===== src/rtl/pid_pkg.sv =====
// Constants shared between the PID controller and its actuator-side consumers.
package pid_pkg;
  localparam int unsigned PID_W      = 15;
  localparam int unsigned PWM_CNT_W  = 10;
  localparam int unsigned PWM_PERIOD = 1000;
  localparam int unsigned PWM_SHIFT  = 5;
  localparam int unsigned PWM_DEAD   = 0;
endpackage


===== src/rtl/pid_pwm_out_if.sv =====
// Valid/ready channel that carries the signed control word from the PID controller.
interface pid_pwm_out_if
  import pid_pkg::*;
#(
  parameter int unsigned W = PID_W
);
  logic signed [W:0] u_in;
  logic              u_valid;
  logic              u_ready;

  modport master (output u_in, output u_valid, input  u_ready);
  modport slave  (input  u_in, input  u_valid, output u_ready);
endinterface


===== src/rtl/pid_pwm_out_duty_conv.sv =====
// Combinational control-word to duty conversion: abs, shift, saturate, deadband.
module pid_duty_conv
  import pid_pkg::*;
#(
  parameter int unsigned W      = PID_W,
  parameter int unsigned CNT_W  = PWM_CNT_W,
  parameter int unsigned PERIOD = PWM_PERIOD,
  parameter int unsigned SHIFT  = PWM_SHIFT,
  parameter int unsigned DEAD   = PWM_DEAD
) (
  input  logic signed [W:0]     u_in,
  output logic        [CNT_W:0] duty,
  output logic                  dir,
  output logic                  sat
);

  logic [W:0]     mag;
  logic [W:0]     shifted;
  logic [31:0]    wide;
  logic [CNT_W:0] duty_sat;

  // Magnitude is taken as unsigned W+1 bits so the most negative word maps to 2^W.
  always_comb begin
    mag      = u_in[W] ? $unsigned(-u_in) : $unsigned(u_in);
    shifted  = mag >> SHIFT;
    wide     = 32'(shifted);
    sat      = 1'b0;
    duty_sat = (CNT_W+1)'(wide);
    if (wide > PERIOD) begin
      duty_sat = (CNT_W+1)'(PERIOD);
      sat      = 1'b1;
    end
    dir = u_in[W];
  end

  generate
    if (DEAD > 0) begin : g_dead
      assign duty = (32'(duty_sat) < DEAD) ? '0 : duty_sat;
    end else begin : g_nodead
      assign duty = duty_sat;
    end
  endgenerate

endmodule


===== src/rtl/pid_pwm_out.sv =====
// Fixed-period PWM actuator driver with period-aligned double-buffered duty and sample strobe.
module pid_pwm_out
  import pid_pkg::*;
#(
  parameter int unsigned W      = PID_W,
  parameter int unsigned CNT_W  = PWM_CNT_W,
  parameter int unsigned PERIOD = PWM_PERIOD,
  parameter int unsigned SHIFT  = PWM_SHIFT,
  parameter int unsigned DEAD   = PWM_DEAD
) (
  input  logic          clk,
  input  logic          reset,
  pid_pwm_out_if.slave  u,
  output logic          pwm_out,
  output logic          dir_out,
  output logic          sat_flag,
  output logic          sample_tick
);

  logic [CNT_W-1:0] cnt;
  logic             wrap;
  logic             accept;

  logic [CNT_W:0]   conv_duty;
  logic             conv_dir;
  logic             conv_sat;

  logic [CNT_W:0]   pend_duty;
  logic             pend_dir;
  logic             pend_sat;
  logic             pend_valid;

  logic [CNT_W:0]   duty_act;

  pid_duty_conv #(
    .W      (W),
    .CNT_W  (CNT_W),
    .PERIOD (PERIOD),
    .SHIFT  (SHIFT),
    .DEAD   (DEAD)
  ) u_conv (
    .u_in (u.u_in),
    .duty (conv_duty),
    .dir  (conv_dir),
    .sat  (conv_sat)
  );

  assign wrap      = (cnt == CNT_W'(PERIOD - 1));
  assign u.u_ready = !pend_valid;
  assign accept    = u.u_valid && !pend_valid;

  always_ff @(posedge clk or negedge reset) begin
    if (!reset) begin
      cnt <= '0;
    end else if (wrap) begin
      cnt <= '0;
    end else begin
      cnt <= cnt + CNT_W'(1);
    end
  end

  // Accept cannot coincide with a pending transfer since ready is low while pending.
  always_ff @(posedge clk or negedge reset) begin
    if (!reset) begin
      pend_duty  <= '0;
      pend_dir   <= 1'b0;
      pend_sat   <= 1'b0;
      pend_valid <= 1'b0;
    end else if (wrap && pend_valid) begin
      pend_valid <= 1'b0;
    end else if (accept) begin
      pend_duty  <= conv_duty;
      pend_dir   <= conv_dir;
      pend_sat   <= conv_sat;
      pend_valid <= 1'b1;
    end
  end

  always_ff @(posedge clk or negedge reset) begin
    if (!reset) begin
      duty_act <= '0;
      dir_out  <= 1'b0;
      sat_flag <= 1'b0;
    end else if (wrap && pend_valid) begin
      duty_act <= pend_duty;
      dir_out  <= pend_dir;
      sat_flag <= pend_sat;
    end
  end

  always_ff @(posedge clk or negedge reset) begin
    if (!reset) begin
      pwm_out     <= 1'b0;
      sample_tick <= 1'b0;
    end else begin
      pwm_out     <= ({1'b0, cnt} < duty_act);
      sample_tick <= wrap;
    end
  end

endmodule


===== src/flat_wrapper.sv =====
// flat-port wrapper written by rule: the top's interface ports become plain ports
module pid_pwm_out_flat import pid_pkg::*;
#(
  parameter int unsigned W      = PID_W,
  parameter int unsigned CNT_W  = PWM_CNT_W,
  parameter int unsigned PERIOD = PWM_PERIOD,
  parameter int unsigned SHIFT  = PWM_SHIFT,
  parameter int unsigned DEAD   = PWM_DEAD
)
  (clk, reset, pwm_out, dir_out, sat_flag, sample_tick, u_u_in, u_u_valid, u_u_ready);
  pid_pwm_out_if #(.W(W)) u_i ();
  input  logic clk;
  input  logic reset;
  output logic pwm_out;
  output logic dir_out;
  output logic sat_flag;
  output logic sample_tick;
  input wire logic [$bits(u_i.u_in)-1:0] u_u_in;
  input wire logic [$bits(u_i.u_valid)-1:0] u_u_valid;
  output wire logic [$bits(u_i.u_ready)-1:0] u_u_ready;
  assign u_i.u_in = u_u_in;
  assign u_i.u_valid = u_u_valid;
  assign u_u_ready = u_i.u_ready;
  pid_pwm_out #(.W(W), .CNT_W(CNT_W), .PERIOD(PERIOD), .SHIFT(SHIFT), .DEAD(DEAD)) u_core (.clk(clk), .reset(reset), .u(u_i), .pwm_out(pwm_out), .dir_out(dir_out), .sat_flag(sat_flag), .sample_tick(sample_tick));
endmodule

===== config.mk =====
export PLATFORM = ihp-sg13g2
export DESIGN_NAME = pid_pwm_out_flat
export DESIGN_NICKNAME = d
export VERILOG_FILES = /design/src/rtl/pid_pkg.sv /design/src/rtl/pid_pwm_out_if.sv /design/src/rtl/pid_pwm_out_duty_conv.sv /design/src/rtl/pid_pwm_out.sv /design/src/flat_wrapper.sv
export SDC_FILE = /design/constraint.sdc
export NUM_CORES = 1
export LEC_CHECK = 0
export BUFFER_PORTS_ARGS = -buffer_cell sg13g2_buf_2
export CAP_MARGIN = 25
export CORE_ASPECT_RATIO = 0.9
export CORE_MARGIN = 20
export CORE_UTILIZATION = 60
export DETAILED_ROUTE_END_ITERATION = 6
export HOLD_SLACK_MARGIN = 0.15
export PLACE_DENSITY_LB_ADDON = 0.1
export SYNTH_ARGS = -nofsm -noshare
export SYNTH_HDL_FRONTEND = slang
export SYNTH_HIERARCHICAL = 1
export SYNTH_SLANG_ARGS = --single-unit

===== constraint.sdc =====
create_clock -name clk -period 2.75 [get_ports clk]
set_clock_uncertainty 0.2 [all_clocks]
set_input_delay 0.55 -clock clk [delete_from_list [all_inputs] [get_ports clk]]
set_output_delay 0.55 -clock clk [all_outputs]
set_load 0.01 [all_outputs]

After elaboration in Yosys (flattened, before gate mapping) --
Index checks and enable logic that the tools add are counted.
Storage, ports and cells: register bits 39, bits in latches 0, bits in writable memories 0, memory bits (read-only) 0, bits of input ports 19, word-level logic and storage cells 27, memories 0
Operators by class: add/subtract/negate cells 2, $mul 0, div/mod/pow operators 0, magnitude comparators 2, equality and inequality tests 1, shifts and indexed selects 0, mux-type cells 6, bitwise logic cells 1, reductions and logical operators 5
Operator list (count):
- $mux W16 | 1
- $neg A16 Y16 | 1
- $gt A11 B10 Y1 const B | 1
- $lt A10 B11 Y1 | 1
- $mux W11 | 1
- $add A10 B1 Y10 const B | 1
- $eq A10 B10 Y1 const B | 1
- $mux W10 | 1
- $mux W1 | 3
- $logic_and A1 B1 Y1 | 2
- $reduce_and A2 Y1 | 1
- $reduce_bool A2 Y1 | 1
- $logic_not A1 Y1 | 1
- $not A1 Y1 | 1

Logic depth before layout (Yosys ltp) --
depth in word-level cells 4, depth in mapped cells 7, mapped depth without buffers 7

By module --
The synthesis kept the hierarchy.
Modules (own cells, without submodules):
- pid_pwm_out | instances 1, cells each 137, area each 3088.1 µm²
- pid_duty_conv | instances 1, cells each 79, area each 767.4 µm²

Worst setup path after synthesis --
OpenSTA, ideal clock, no wires.
kind input to register, start input port u_u_in[2], end register u_core.pend_duty[3], library setup time 0.118 ns, arrival 1.460 ns, data required time 2.432 ns, slack 0.973 ns, cell stages on the path 7, path through nor4_2 and3_1 nand2_2 or2_1 o21ai_1 nand2b_1 mux2_1
On the way: word-level cells in the longest chain between the ends 4
Ends and longest elaborated chain:
- from (decl) | RTL line flat_wrapper.sv:18 | input wire logic [$bits(u_i.u_in)-1:0] u_u_in;
- $neg A16 Y16 * | RTL line pid_pwm_out_duty_conv.sv:24 | mag = u_in[W] ? $unsigned(-u_in) : $unsigned(u_in);
- $mux W16 * | RTL line pid_pwm_out_duty_conv.sv:24
- $gt A11 B10 Y1 | RTL line pid_pwm_out_duty_conv.sv:29 | if (wide > PERIOD) begin
- $mux W11 * | RTL line pid_pwm_out_duty_conv.sv:29
- net u_core.conv_duty[3] | RTL line pid_pwm_out.sv:24 | logic [CNT_W:0] conv_duty;
- to (signal assigned) | RTL line pid_pwm_out.sv:72 | pend_duty <= conv_duty;
- to (decl) | RTL line pid_pwm_out.sv:28 | logic [CNT_W:0] pend_duty;
Mark *: on every way through the listed nets, which the timed path passes. The rest lies on a longest branch. A chain may end at the register's enable or synchronous reset.

Worst setup path in the final report --
start register u_core.cnt[5], end register u_core.duty_act[2]
On the way: word-level cells in the longest chain between the ends 2
Ends and longest elaborated chain:
- from (decl) | RTL line pid_pwm_out.sv:20 | logic [CNT_W-1:0] cnt;
- from (signal assigned) | RTL line pid_pwm_out.sv:58 | cnt <= cnt + CNT_W'(1);
- $eq A10 B10 Y1 | RTL line pid_pwm_out.sv:48 | assign wrap = (cnt == CNT_W'(PERIOD - 1));
- $logic_and A1 B1 Y1 | RTL line pid_pwm_out.sv:84 | end else if (wrap && pend_valid) begin
- to (signal assigned) | RTL line pid_pwm_out.sv:85 | duty_act <= pend_duty;
- to (decl) | RTL line pid_pwm_out.sv:33 | logic [CNT_W:0] duty_act;
Every way passes these cells.

==> summary.txt <==
Worst slack, placed: 0.720 ns
Finished Core Util: 79.1%
Critical path type: reg -> reg
Clock Sink Count: 39
Peak supply drop: 2.26 mV
Num ports: 24
PnR worst setup slack: 0.762 ns
Fillcell total: 235
R2R depth: 6
Outcome: completed
CTS HTree Levels: 3
Cell area after layout: 4770 µm²
Post-synthesis net count: 235
Critical path cell sequence: and4_1, nand4_1, or2_1, buf_1, mux2_1, dlygate4sd3_1
Max-fanout violation count: 0
Post-synthesis sequential area ratio: 49.6%
DP Area: 4030 µm²
Commonest non-fill, non-tap cell in the layout: dfrbpq_1
Area delta synth->final: 23.8%
Count of cell types in the netlist: 29
Vias in the first global route: 1756
CP Depth: 6
Drt drc: 0
Tcrit/Tclk final: 72.3%
CP Launch Point: u_core/cnt[5]
Postcts setup bufs: 0
RSZ-0062 raised after global routing: no
Setup TNS: 0 ns
Max-cap violations: 0
Crit path max fanout: 8
DP HPWL: 4.62 mm
Final hold vios: 0
Total design power: 0.00115 W
Worst setup EP type: flip-flop
Inserted Diodes: 0
Wire per inst: 23.2 µm
Slew HR: 88.0%
Delay-heaviest family, CP: simple AND/OR/NAND/NOR gates
Post-Route WL: 6.68 mm
Finish-stage setup viols: 0
I/O Buffers: 23
CTS tree: built
Worst Path Buf+Inv: 2
Metal2 Track Usage GR: 17.5%
Mean area per synthesized cell: 17.8 µm²
CP Launch Type: flip-flop
Synth warn: 5
Cells after Synth: 216
Critical-path top delay cell: dlygate4sd3_1
Initial antenna violation count: 0
Die ar.: 14400 µm²
Iter 0 DRT Violations: 97
Tapcell Cnt: 0
LEAKAGE: 117 nW
Worst reg2reg endpoint: u_core/duty_act[2]
Critical path arrival: 1.88 ns
GR Metal4 Demand/Resource: 0.0319%
Max-slew violation count: 0
Commonest cells after routing, fill and taps aside: dfrbpq_1, dlygate4sd3_1, mux2_1, buf_2, nor2_1
First-pass GRT wire length: 11.1 mm
Worst hold path type: reg -> reg
NumNets Final: 308
Slew @ Worst Pin: 0.300 ns
Fmax: 503 MHz
Routed vias: 1823
Share of cells above drive strength 1: 12.2%
WP data required: 2.65 ns
Core footprint: 6030 µm²
Most used routing layer: Metal2
Number of synthesized register bits: 39
TritonCTS Buffers: 9
GR Util All Layers: 6.53%
Die X-Extent: 125 µm
Cell area after synthesis: 3860 µm²
Clk buf depth: 2
Chip Height: 116 µm
Fin crit period: 1.99 ns
Worst Setup EP: u_core/duty_act[2]
Post-route ant nets: 0
Initial Util: 63.9%
GP Congestion: 0.542
Drt pass-1 iters: 4
FP Rows: 19
Later-pin clock latency in the skew report: 0.21 ns
GRT Metal3 Usage: 9.59%
Critical Path Max Stage Delay: 0.38 ns
Clk Tree Root Cell: buf_4
Largest net degree at the start of global routing: 9
R2R Setup Slk: 0.76 ns
PD cells: 240 nW/µm²
CTS clk-pin slew, worst paths: 0.04 ns
DR vias/cell: 6.33
Reg2Reg Launch Point: u_core/cnt[5]
Gr ovfl total: 0
per-layer routing:
layer | routed length [µm] | share of wire (%)
Metal2 | 3610 | 54
Metal3 | 2760 | 41
Metal4 | 312 | 4.7
Metal5 | 0 | 0
where the power goes:
group | internal [W] | switching (W)
clock | 0.000121 | 0.000125
combinational | 0.0000620 | 0.0000428
sequential | 0.000791 | 0.00000444
state kept, by name (all words and copies together), names as in the netlist:
signal              count
u_core/pend_duty       11
u_core/sample_tick      1
u_core/pend_valid       1
u_core/pend_dir         1
u_core/pend_sat         1
u_core/dir_out          1
u_core/pwm_out          1
u_core/duty_act        11
u_core/cnt             10
u_core/sat_flag         1
stage by stage:
step / cells / hold slack, ns
3_5_place_dp: 241 / 0.102
3_3_place_gp: 241 / 0.0973
2_1_floorplan: 216 / 0.0758
5_1_grt: 288 / 0.166
4_1_cts: 288 / 0.150
6_report: 288 / 0.153
cell type report:
type                            count  area (µm²)  share of cell area (%)
Sequential cell                    39        1910                    40.0
Timing Repair Buffer               69         878                    18.4
Multi-Input combinational cell    156        1770                    37.1
Inverter                           13        70.8                    1.48
Tie cell                            1        7.26                   0.152
Clock buffer                        9         131                    2.74
Clock inverter                      1        5.44                   0.114
kinds of logic after synthesis:
group           after synthesis  share of synthesized area (%)
buf+inv                      20                           4.33
xor+xnor                     16                           6.02
other cells                   1                          0.188
compound gates               27                           6.92
simple gates                 87                           20.8
flops                        39                           49.6
mux                          26                           12.2
synth_stat cells, drive strengths merged:
library cell,count,area share [%]
nor2b,7,1.6
nand3b,1,0.33
tielo,1,0.19
a22oi,2,0.56
a21oi,7,1.6
o21ai,14,3.3
nor4,4,1.7
nor3,3,0.71
buf,7,2.5
or2,3,0.71
and3,3,0.99
xor2,7,2.6
nor2,20,3.8
nand2b,11,2.6
nand4,6,1.7
a221oi,2,0.75
dfrbpq,39,50
mux2,26,12
xnor2,9,3.4
nand2,17,3.3
inv,13,1.8
nand3,8,1.9
a21o,2,0.66
or3,1,0.33
and4,3,1.1
how the worst min path moves through the flow:
stage                             start  cells past startpoint                 end
finish               u_core/duty_act[5]                      1  u_core/duty_act[5]
global route         u_core/duty_act[5]                      1  u_core/duty_act[5]
CTS                  u_core/duty_act[5]                      1  u_core/duty_act[5]
detailed placement        u_core/cnt[4]                      1       u_core/cnt[4]
global placement          u_core/cnt[4]                      1       u_core/cnt[4]
floorplan           u_core/duty_act[10]                      2      u_core/pwm_out
repair_timing:
item	4_1_cts	5_1_grt
hold buffers	37	0
endpoints found under the hold margin	32	0
gates resized for setup	0	0
(Power assumes the default switching activity.)
